==> src/rtl/ama_riscv_pkg.sv <==
// ama_riscv_pkg
//   Shared types and constants for the ama_riscv UART peripheral.
//   - uart_tx_state_t : transmit FSM states
//   - uart_rx_state_t : receive FSM states
//   - UART_DATA_BITS  : payload bits per frame (8N1)
//   Both enums hold IDLE/START/DATA/STOP. They carry TX_/RX_ prefixes
//   because they share this package's scope and would otherwise clash.

package ama_riscv_pkg;

    localparam int UART_DATA_BITS = 8;

    typedef enum logic [1:0] {
        TX_IDLE,
        TX_START,
        TX_DATA,
        TX_STOP
    } uart_tx_state_t;

    typedef enum logic [1:0] {
        RX_IDLE,
        RX_START,
        RX_DATA,
        RX_STOP
    } uart_rx_state_t;

endpackage

==> src/rtl/ama_riscv_uart_rx_fifo.sv <==
// ama_riscv_uart_rx_fifo
//   Synchronous first-word-fall-through FIFO for received UART bytes.
//   It is used only when the top is built with UART_RX_FIFO_EN.
//   Ports:
//     clk, rst_n        clock, async active-low reset
//     push, push_data   write request and byte
//     pop               consume the head entry
//     head_data         current head entry (valid when !empty)
//     full, empty       occupancy flags
//   The pointers are one bit wider than the address, and that extra bit
//   is the wrap bit. A push into a full FIFO succeeds only when a pop
//   happens in the same cycle.

module ama_riscv_uart_rx_fifo #(
    parameter int DEPTH = 4,
    parameter int WIDTH = 8
) (
    input  logic             clk,
    input  logic             rst_n,
    input  logic             push,
    input  logic [WIDTH-1:0] push_data,
    input  logic             pop,
    output logic [WIDTH-1:0] head_data,
    output logic             full,
    output logic             empty
);

    localparam int AW = $clog2(DEPTH);

    logic [WIDTH-1:0] mem [DEPTH];
    logic [AW:0]      wr_ptr;
    logic [AW:0]      rd_ptr;
    logic             do_pop;
    logic             do_push;

    assign empty     = (wr_ptr == rd_ptr);
    assign full      = (wr_ptr[AW] != rd_ptr[AW]) && (wr_ptr[AW-1:0] == rd_ptr[AW-1:0]);
    assign do_pop    = pop && !empty;
    assign do_push   = push && (!full || do_pop);
    assign head_data = mem[rd_ptr[AW-1:0]];

    // Storage is cleared on reset so that the head reads 0 before the first byte arrives.
    always_ff @(posedge clk or negedge rst_n) begin
        if (!rst_n) begin
            wr_ptr <= '0;
            rd_ptr <= '0;
            for (int i = 0; i < DEPTH; i++) begin
                mem[i] <= '0;
            end
        end else begin
            if (do_push) begin
                mem[wr_ptr[AW-1:0]] <= push_data;
                wr_ptr              <= wr_ptr + 1'b1;
            end
            if (do_pop) begin
                rd_ptr <= rd_ptr + 1'b1;
            end
        end
    end

endmodule

==> src/rtl/ama_riscv_uart.sv <==
// ama_riscv_uart
//   MMIO UART peripheral. It is the far end of the core's uart_send_req
//   and uart_recv_rsp channels and uses 8N1 framing, LSB first.
//   Ports:
//     clk, rst_n                          clock, async active-low reset
//     send_req_valid/data/ready           TX byte handshake (ready = TX idle)
//     recv_rsp_valid/data/ready           RX byte handshake
//     rx_overrun                          1-cycle pulse when a received byte is dropped
//     serial_rx, serial_tx                board serial pins, both idle high
//   Configuration macro: UART_RX_FIFO_EN
//     Undefined: a single receive holding register.
//     Defined:   an RX_FIFO_DEPTH-entry FWFT FIFO (ama_riscv_uart_rx_fifo).

module ama_riscv_uart
    import ama_riscv_pkg::*;
#(
    parameter int CLK_FREQ_HZ   = 100_000_000,
    parameter int BAUD_RATE     = 115_200,
    parameter int RX_FIFO_DEPTH = 4
) (
    input  logic                      clk,
    input  logic                      rst_n,
    input  logic                      send_req_valid,
    input  logic [UART_DATA_BITS-1:0] send_req_data,
    output logic                      send_req_ready,
    output logic                      recv_rsp_valid,
    output logic [UART_DATA_BITS-1:0] recv_rsp_data,
    input  logic                      recv_rsp_ready,
    output logic                      rx_overrun,
    input  logic                      serial_rx,
    output logic                      serial_tx
);

    localparam int CLKS_PER_BIT = CLK_FREQ_HZ / BAUD_RATE;
    localparam int CNT_W        = $clog2(CLKS_PER_BIT + 1);

    localparam logic [CNT_W-1:0] BIT_LAST  = CNT_W'(CLKS_PER_BIT - 1);
    localparam logic [CNT_W-1:0] HALF_LAST = CNT_W'(CLKS_PER_BIT / 2 - 1);
    localparam logic [2:0]       IDX_LAST  = 3'(UART_DATA_BITS - 1);

    // A bit period this short leaves no room for the half-bit start check.
    if (CLKS_PER_BIT < 4) begin : g_bad_baud
        $error("ama_riscv_uart: CLKS_PER_BIT must be at least 4");
    end

    if (RX_FIFO_DEPTH < 1) begin : g_bad_depth
        $error("ama_riscv_uart: RX_FIFO_DEPTH must be positive");
    end

    // ---------------------------------------------------------------- TX
    uart_tx_state_t            tx_state_q, tx_state_d;
    logic [CNT_W-1:0]          tx_cnt_q, tx_cnt_d;
    logic [2:0]                tx_idx_q, tx_idx_d;
    logic [UART_DATA_BITS-1:0] tx_shift_q, tx_shift_d;
    logic                      tx_bit_q, tx_bit_d;
    logic                      tx_ready_q, tx_ready_d;

    assign serial_tx      = tx_bit_q;
    assign send_req_ready = tx_ready_q;

    always_ff @(posedge clk or negedge rst_n) begin
        if (!rst_n) begin
            tx_state_q <= TX_IDLE;
            tx_cnt_q   <= '0;
            tx_idx_q   <= '0;
            tx_shift_q <= '0;
            tx_bit_q   <= 1'b1;
            tx_ready_q <= 1'b1;
        end else begin
            tx_state_q <= tx_state_d;
            tx_cnt_q   <= tx_cnt_d;
            tx_idx_q   <= tx_idx_d;
            tx_shift_q <= tx_shift_d;
            tx_bit_q   <= tx_bit_d;
            tx_ready_q <= tx_ready_d;
        end
    end

    // Ready is computed from the current state. It therefore rises one cycle
    // after the FSM re-enters IDLE and drops on the same edge that accepts a byte.
    always_comb begin
        tx_state_d = tx_state_q;
        tx_cnt_d   = tx_cnt_q;
        tx_idx_d   = tx_idx_q;
        tx_shift_d = tx_shift_q;
        tx_bit_d   = tx_bit_q;
        tx_ready_d = 1'b0;
        case (tx_state_q)
            TX_IDLE: begin
                tx_bit_d   = 1'b1;
                tx_ready_d = 1'b1;
                if (send_req_valid && send_req_ready) begin
                    tx_state_d = TX_START;
                    tx_shift_d = send_req_data;
                    tx_cnt_d   = '0;
                    tx_bit_d   = 1'b0;
                    tx_ready_d = 1'b0;
                end
            end
            TX_START: begin
                if (tx_cnt_q == BIT_LAST) begin
                    tx_state_d = TX_DATA;
                    tx_cnt_d   = '0;
                    tx_idx_d   = '0;
                    tx_bit_d   = tx_shift_q[0];
                end else begin
                    tx_cnt_d = tx_cnt_q + 1'b1;
                end
            end
            TX_DATA: begin
                if (tx_cnt_q == BIT_LAST) begin
                    tx_cnt_d = '0;
                    if (tx_idx_q == IDX_LAST) begin
                        tx_state_d = TX_STOP;
                        tx_bit_d   = 1'b1;
                    end else begin
                        tx_idx_d   = tx_idx_q + 1'b1;
                        tx_shift_d = tx_shift_q >> 1;
                        tx_bit_d   = tx_shift_q[1];
                    end
                end else begin
                    tx_cnt_d = tx_cnt_q + 1'b1;
                end
            end
            TX_STOP: begin
                if (tx_cnt_q == BIT_LAST) begin
                    tx_state_d = TX_IDLE;
                    tx_cnt_d   = '0;
                end else begin
                    tx_cnt_d = tx_cnt_q + 1'b1;
                end
            end
            default: tx_state_d = TX_IDLE;
        endcase
    end

    // ---------------------------------------------------------------- RX
    uart_rx_state_t            rx_state_q, rx_state_d;
    logic [CNT_W-1:0]          rx_cnt_q, rx_cnt_d;
    logic [2:0]                rx_idx_q, rx_idx_d;
    logic [UART_DATA_BITS-1:0] rx_shift_q, rx_shift_d;
    logic [1:0]                rx_sync_q;
    logic                      rx_line;
    logic                      rx_commit;
    logic                      rx_drop;

    assign rx_line = rx_sync_q[1];

    // The synchronizer resets to the idle level so that reset release does not look like a start bit.
    always_ff @(posedge clk or negedge rst_n) begin
        if (!rst_n) begin
            rx_sync_q  <= 2'b11;
            rx_state_q <= RX_IDLE;
            rx_cnt_q   <= '0;
            rx_idx_q   <= '0;
            rx_shift_q <= '0;
        end else begin
            rx_sync_q  <= {rx_sync_q[0], serial_rx};
            rx_state_q <= rx_state_d;
            rx_cnt_q   <= rx_cnt_d;
            rx_idx_q   <= rx_idx_d;
            rx_shift_q <= rx_shift_d;
        end
    end

    // START checks the line half a bit after the falling edge. From then on,
    // each full-bit wait lands in the middle of the next bit.
    always_comb begin
        rx_state_d = rx_state_q;
        rx_cnt_d   = rx_cnt_q;
        rx_idx_d   = rx_idx_q;
        rx_shift_d = rx_shift_q;
        rx_commit  = 1'b0;
        case (rx_state_q)
            RX_IDLE: begin
                if (!rx_line) begin
                    rx_state_d = RX_START;
                    rx_cnt_d   = '0;
                end
            end
            RX_START: begin
                if (rx_cnt_q == HALF_LAST) begin
                    rx_cnt_d   = '0;
                    rx_idx_d   = '0;
                    rx_state_d = rx_line ? RX_IDLE : RX_DATA;
                end else begin
                    rx_cnt_d = rx_cnt_q + 1'b1;
                end
            end
            RX_DATA: begin
                if (rx_cnt_q == BIT_LAST) begin
                    rx_cnt_d   = '0;
                    rx_shift_d = {rx_line, rx_shift_q[UART_DATA_BITS-1:1]};
                    if (rx_idx_q == IDX_LAST) begin
                        rx_state_d = RX_STOP;
                    end else begin
                        rx_idx_d = rx_idx_q + 1'b1;
                    end
                end else begin
                    rx_cnt_d = rx_cnt_q + 1'b1;
                end
            end
            RX_STOP: begin
                if (rx_cnt_q == BIT_LAST) begin
                    rx_state_d = RX_IDLE;
                    rx_cnt_d   = '0;
                    rx_commit  = rx_line;
                end else begin
                    rx_cnt_d = rx_cnt_q + 1'b1;
                end
            end
            default: rx_state_d = RX_IDLE;
        endcase
    end

    // ---------------------------------------------------------- RX storage
`ifdef UART_RX_FIFO_EN
    logic rx_full;
    logic rx_empty;
    logic rx_pop;

    if ((RX_FIFO_DEPTH < 2) || ((RX_FIFO_DEPTH & (RX_FIFO_DEPTH - 1)) != 0)) begin : g_bad_fifo
        $error("ama_riscv_uart: RX_FIFO_DEPTH must be a power of 2, at least 2");
    end

    assign rx_pop         = recv_rsp_valid && recv_rsp_ready;
    assign recv_rsp_valid = !rx_empty;
    assign rx_drop        = rx_commit && rx_full && !rx_pop;

    ama_riscv_uart_rx_fifo #(
        .DEPTH (RX_FIFO_DEPTH),
        .WIDTH (UART_DATA_BITS)
    ) u_rx_fifo (
        .clk       (clk),
        .rst_n     (rst_n),
        .push      (rx_commit),
        .push_data (rx_shift_q),
        .pop       (rx_pop),
        .head_data (recv_rsp_data),
        .full      (rx_full),
        .empty     (rx_empty)
    );
`else
    logic                      hold_valid_q;
    logic [UART_DATA_BITS-1:0] hold_data_q;

    assign recv_rsp_valid = hold_valid_q;
    assign recv_rsp_data  = hold_data_q;
    assign rx_drop        = rx_commit && hold_valid_q && !recv_rsp_ready;

    // A commit that coincides with a pop replaces the byte and keeps valid high.
    // The data register holds the last byte after it has been drained.
    always_ff @(posedge clk or negedge rst_n) begin
        if (!rst_n) begin
            hold_valid_q <= 1'b0;
            hold_data_q  <= '0;
        end else if (rx_commit && !rx_drop) begin
            hold_valid_q <= 1'b1;
            hold_data_q  <= rx_shift_q;
        end else if (hold_valid_q && recv_rsp_ready) begin
            hold_valid_q <= 1'b0;
        end
    end
`endif

    always_ff @(posedge clk or negedge rst_n) begin
        if (!rst_n) begin
            rx_overrun <= 1'b0;
        end else begin
            rx_overrun <= rx_drop;
        end
    end

endmodule
==> config.mk <==
export PLATFORM = asap7
export DESIGN_NAME = ama_riscv_uart
export DESIGN_NICKNAME = d
export VERILOG_FILES = /design/src/rtl/ama_riscv_pkg.sv /design/src/rtl/ama_riscv_uart_rx_fifo.sv /design/src/rtl/ama_riscv_uart.sv
export SDC_FILE = /design/constraint.sdc
export NUM_CORES = 1
export LEC_CHECK = 0
export BUFFER_PORTS_ARGS = -buffer_cell BUFx4_ASAP7_75t_R
export CAP_MARGIN = 20
export CORE_MARGIN = 0.5
export CORE_UTILIZATION = 40
export CORNER = WC
export CTS_BUF_LIST = BUFx8_ASAP7_75t_R
export CTS_CLUSTER_DIAMETER = 30
export DETAILED_ROUTE_END_ITERATION = 6
export PLACE_DENSITY = 0.57
export SLEW_MARGIN = 20
export SYNTH_ARGS = -nofsm -noshare
export SYNTH_HDL_FRONTEND = slang
export SYNTH_SLANG_ARGS = --single-unit
==> constraint.sdc <==
# times in ps, capacitances in fF
create_clock -name clk -period 580 [get_ports clk]
set_input_delay 145 -clock clk [delete_from_list [all_inputs] [get_ports clk]]
set_output_delay 145 -clock clk [all_outputs]
set_load 5 [all_outputs]
# Yosys cells after proc, flatten, opt, wreduce, memory -nomap -nowiden
# Cells that the tools add are included.
# word_totals
out_inout_bits	12
regBits	60
# classes
reduce_logical	23
muxes	42
n_addsub	4
n_eq_ne	23
# ops
op	count
10-bit 2-to-1 mux	5
10-bit one-hot mux with 3 select lines	1
8-bit 2-to-1 mux	3
2-bit != test, second input constant	12
2-bit 2-to-1 mux	11
10-bit by 1-bit adder with 10-bit output, second input constant	2
10-bit == test, second input constant	2
10-bit one-hot mux with 2 select lines	1
3-bit 2-to-1 mux	6
2-bit one-hot mux with 4 select lines	2
8-bit one-hot mux with 2 select lines	1
3-bit one-hot mux with 2 select lines	2
4-bit AND reduction	3
10-bit by 9-bit == test with 1-bit output, second input constant	1
5-bit AND reduction	2
1-bit 2-to-1 mux	9
2-bit == test, second input constant	4
2-bit nonzero test	4
3-bit by 1-bit adder with 3-bit output, second input constant	2
3-bit == test, second input constant	2
1-bit logical AND	5
2-bit by 1-bit == test with 1-bit output, second input constant	2
2-bit logical NOT	2
1-bit one-hot mux with 3 select lines	1
other kinds (6)	7

# Logic depth before layout (Yosys ltp)
# depth
depth_word	8
depth_mapped	7
mapped_depth_nobuf	5

# Worst setup path before layout
# Ideal clock, no wire load.
# synth_timing
kind	register to register
startpoint	register rx_cnt_q[4]
endpoint	register rx_cnt_q[5]
arrival_ps	445.2
t_required_ps	569.4
path_slack_ps	124.2
synth_period_minus_slack_ps	455.8
stages_incl_launch_ff	8
path_cell_list	DFFASRHQNx1 -> OR2x6 -> OR4x1 -> OA211x2 -> AO221x1 -> BUFx6f -> OA211x2 -> BUFx6f
# synth_between
elab_chain_len	3
elab_cells_between_ends	6
classes_between	add/sub: 1; eq/ne: 2; mux: 3
# synth_lines
element	line_no	source
start, declared	ama_riscv_uart.sv:139	logic [CNT_W-1:0] rx_cnt_q, rx_cnt_d;
start signal, assigned	ama_riscv_uart.sv:160	rx_cnt_q <= rx_cnt_d;
10-bit by 1-bit adder with 10-bit output (tied with other cells)	ama_riscv_uart.sv:187, ama_riscv_uart.sv:200, ama_riscv_uart.sv:209	
10-bit 2-to-1 mux, on equally long branches	ama_riscv_uart.sv:182, ama_riscv_uart.sv:191, ama_riscv_uart.sv:204	
10-bit one-hot mux with 3 select lines (*)	ama_riscv_uart.sv:174	case (rx_state_q)
# Every way passes the cells marked *; elsewhere a longest branch is shown, timed or not.
# A chain may end at the register's enable or synchronous reset.

# Worst setup path in the final report
# Same ends and word-level chain as after synthesis.

==> summary.md <==
| Metric | Value |
|---|---|
| Hold Crit Class | reg -> reg |
| Pre-antenna DRT Iters | 2 |
| Max IR drop VDD | 1170 uV |
| Final hold violation count | 0 |
| Routing usage on M3 | 0.140 |
| GRT Util Overall | 0.0726 |
| Critical path's slowest cell | DFFASRHQNx1 |
| Yosys warns | 1 |
| Area of the multi-input gates | 20.4 um^2 |
| Drt drc | 0 |
| Final HPWL from detailed placement | 525 um |
| Critical path, cell by cell | OR2x6, OR4x1, OA211x2, AO221x1, OA211x2 |
| Setup violations, final | 0 |
| Seq pwr share | 0.399 |
| Post-synthesis cell type count | 33 |
| Combinational Power Share | 0.045 |
| Vias in the first global route | 2,873 |
| # Post-CTS Setup Buffers | 0 |
| H-tree levels | 3 |
| Register area share after synthesis | 0.494 |
| TritonCTS clock tree | done |
| Fin Setup TNS | 0 ps |
| Sw frac | 0.273 |
| NumNets Final | 421 |
| Die Span Y | 11.7 um |
| Hold Buf Count CTS | 0 |
| Antenna Cells | 0 |
| Crit share post-route | 0.802 |
| Num CTS Buffers | 9 |
| Clock latency on the worst-skew pair | 76 ps |
| Global Route M4 Usage | 0.0186 |
| Fin util | 0.490 |
| Max_slew headroom | 0.300 |
| CP max stage delay | 112 ps |
| # IOs | 25 |
| Reg-to-Reg Start | rx_cnt_q[4] |
| P_leak | 0.622 uW |
| Post-CTS sizing | 0 |
| DIE AREA | 138 um^2 |
| P&R area growth vs syn | 19.2% |
| Mapped Cells | 320 |
| Post-Route WL | 752 um |
| Synth Register Bits | 60 |
| CP required | 645 ps |
| Max Cap Viol | 0 |
| Vias per inst | 6.25 |
| Power per Cell Area | 2790 mW/mm^2 |
| Routed vias | 3,064 |
| DRT iter0 DRCs | 116 |
| Largest net degree at the start of global routing | 61 |
| Width of the die | 11.7 um |
| Routed wire per std cell | 1.53 um |
| Cell Area, Synth | 46.0 um^2 |
| Endpoint, Worst Hold | rx_sync_q[1] |
| Crit end category | flip-flop |
| Number of buffer and inverter instances along the worst setup path | 0 |
| Flop-to-flop setup slack | 115 ps |
| Crit path top cell by count | OA211x2 |
| Least-Margin Pin Slew | 224 ps |
| Clock Path Buffers | 2 |
| Clk slew on worst S/H paths | 22 ps |
| First-pass GRT wire length | 1.28 mm |
| Crit-path max FO | 10 |
| Clock Sinks | 60 |
| Reg2reg path depth | 5 |
| CP delay by family, top | compound AO/OA/AOI/OAI gates |
| Port buffer count | 24 |
| Final Slew Violations | 0 |
| Worst hold slack | 65.7 ps |
| Worst Clk Skew | 4.97 ps |
| Maximum clock rate | 2.15 GHz |
| # rows | 39 |
| Fillers | 611 |
| Mean Syn Cell Area | 0.144 um^2 |
| CTS root buf | BUFx8 |
| Antenna-violating nets left | 0 |
| Initial Util | 0.411 |
| Status | completed |
| Cell Int Power | 111 uW |
| Share of layout cells above drive strength 1 | 0.269 |
| RSZ-0062 raised after global routing | false |
| Hold Startpoint | rx_sync_q[0] |
| Tmin final | 465 ps |
| Critical R2R Capture | rx_cnt_q[5] |
| CP Class | reg -> reg |
| M2 GRT Util | 0.169 |
| Crit path DAT | 530 ps |
| P_sw | 41.7 uW |
| RePlAce Congestion | 0.509 |
| Clk pwr share | 0.556 |
| Hold Path Depth | 1 |
| Core ar. | 112 um^2 |
| Crit start category | flip-flop |
| Storage cell area | 22.7 um^2 |
| Async set-reset flop share out of synthesis | 1.00 |
| GRT overflow | 0 |
| Top_reg_cell synth | DFFASRHQNx1 |
| GRT Max-Usage Layer | M2 |
## sequential cells by signal (all words and copies together), names as in the netlist
| register | flops |
|---|---|
| rx_state_q | 2 |
| recv_rsp_data | 8 |
| serial_tx | 1 |
| rx_idx_q | 3 |
| tx_cnt_q | 10 |
| tx_shift_q | 8 |
| recv_rsp_valid | 1 |
| rx_overrun | 1 |
| send_req_ready | 1 |
| tx_state_q | 2 |
| tx_idx_q | 3 |
| rx_shift_q | 8 |
| rx_cnt_q | 10 |
| rx_sync_q | 2 |
## layer usage
metal,vias up,routed length (um)
M1,1204,-
M2,1726,315
M3,113,378
M4,21,39
M5,0,19
M6,0,0
M7,-,0
## cell families after synthesis
logic type	count (synthesis)	share of synthesized area
DFF	60	0.494
adders and majority gates	1	0.00285
xor gates and xnor gates	8	0.0279
buffers and inverters	56	0.0614
AOI/OAI and AO/OA	83	0.189
and+or+nand+nor	111	0.224
other	1	0.000950
## stage by stage
step / instances / instance area (um^2) / power [uW] / setup slack, ps
detailed placement: 475 / 52.8 / 69.3 / 120
finish: 490 / 54.9 / 153 / 115
floorplan: 379 / 48.6 / 65.5 / 124
global placement: 475 / 52.8 / 69.2 / 124
global route: 490 / 54.9 / 159 / 102
CTS: 490 / 54.9 / 155 / 117
## layout by cell type (no fill, tap or decap)
cell and count:
OR2x2 5, AO21x1 34, AOI221x1 1, AOI22x1 1
OA211x2 4, OR2x6 1, OR5x1 2, AND2x2 32
AO32x1 1, OA22x2 1, AND4x1 5, AO221x1 2
OAI21x1 8, AOI21x1 15, AND3x1 21, BUFx2 2
NOR3x1 1, DFFASRHQNx1 60, OR3x1 15, BUFx4 24
MAJx2 1, INVx1 49, OR4x2 2, AO22x1 1
OR4x1 6, XOR2x2 4, INVx2 1, NAND2x1 11
BUFx8 10, TIEHIx1 60, OA21x2 15, XNOR2x2 4
OR5x2 2, INVx3 1, AND5x1 3, INVx4 2
NOR2x1 5
## area by class of cell
class                      instances  area share
sequential                        60       0.415
multi-input combinational        203       0.372
tie                               60      0.0478
timing repair buffer              26      0.0473
tap                               78      0.0415
inverter                          48      0.0383
clock buffer                      10      0.0319
clock inverter                     5     0.00638
## power groups by stage
stage / clock network (uW) / logic (uW) / registers [uW]
2_1_floorplan: 0 / 3.18 / 62.3
3_3_place_gp: 0 / 6.89 / 62.3
3_5_place_dp: 0 / 6.91 / 62.3
4_1_cts: 87.1 / 6.91 / 60.9
5_1_grt: 90.2 / 7.47 / 60.9
6_report: 85.1 / 6.88 / 60.9
## cells in the mapped netlist, types with 5 or more instances
master,count,share of area
AO21x1,34,0.065
DFFASRHQNx1,60,0.49
AND4x1,5,0.011
OAI21x1,8,0.020
AND2x2,32,0.061
BUFx2,6,0.0095
NOR2x1,5,0.0095
OR2x2,5,0.0095
OA21x2,15,0.033
OR3x1,15,0.028
OR4x1,6,0.013
AOI21x1,15,0.038
INVx1,48,0.046
AND3x1,21,0.040
NAND2x1,11,0.021
## worst max path at each step
stage,from,to,depth (start not counted)
6_report,rx_cnt_q[4],rx_cnt_q[5],5
5_1_grt,rx_cnt_q[4],rx_cnt_q[5],5
4_1_cts,rx_cnt_q[4],rx_cnt_q[5],5
3_5_place_dp,rx_cnt_q[4],rx_cnt_q[5],5
3_3_place_gp,rx_cnt_q[4],rx_cnt_q[5],5
2_1_floorplan,rx_cnt_q[4],rx_cnt_q[5],7
Power figures use the tool's default switching activity.
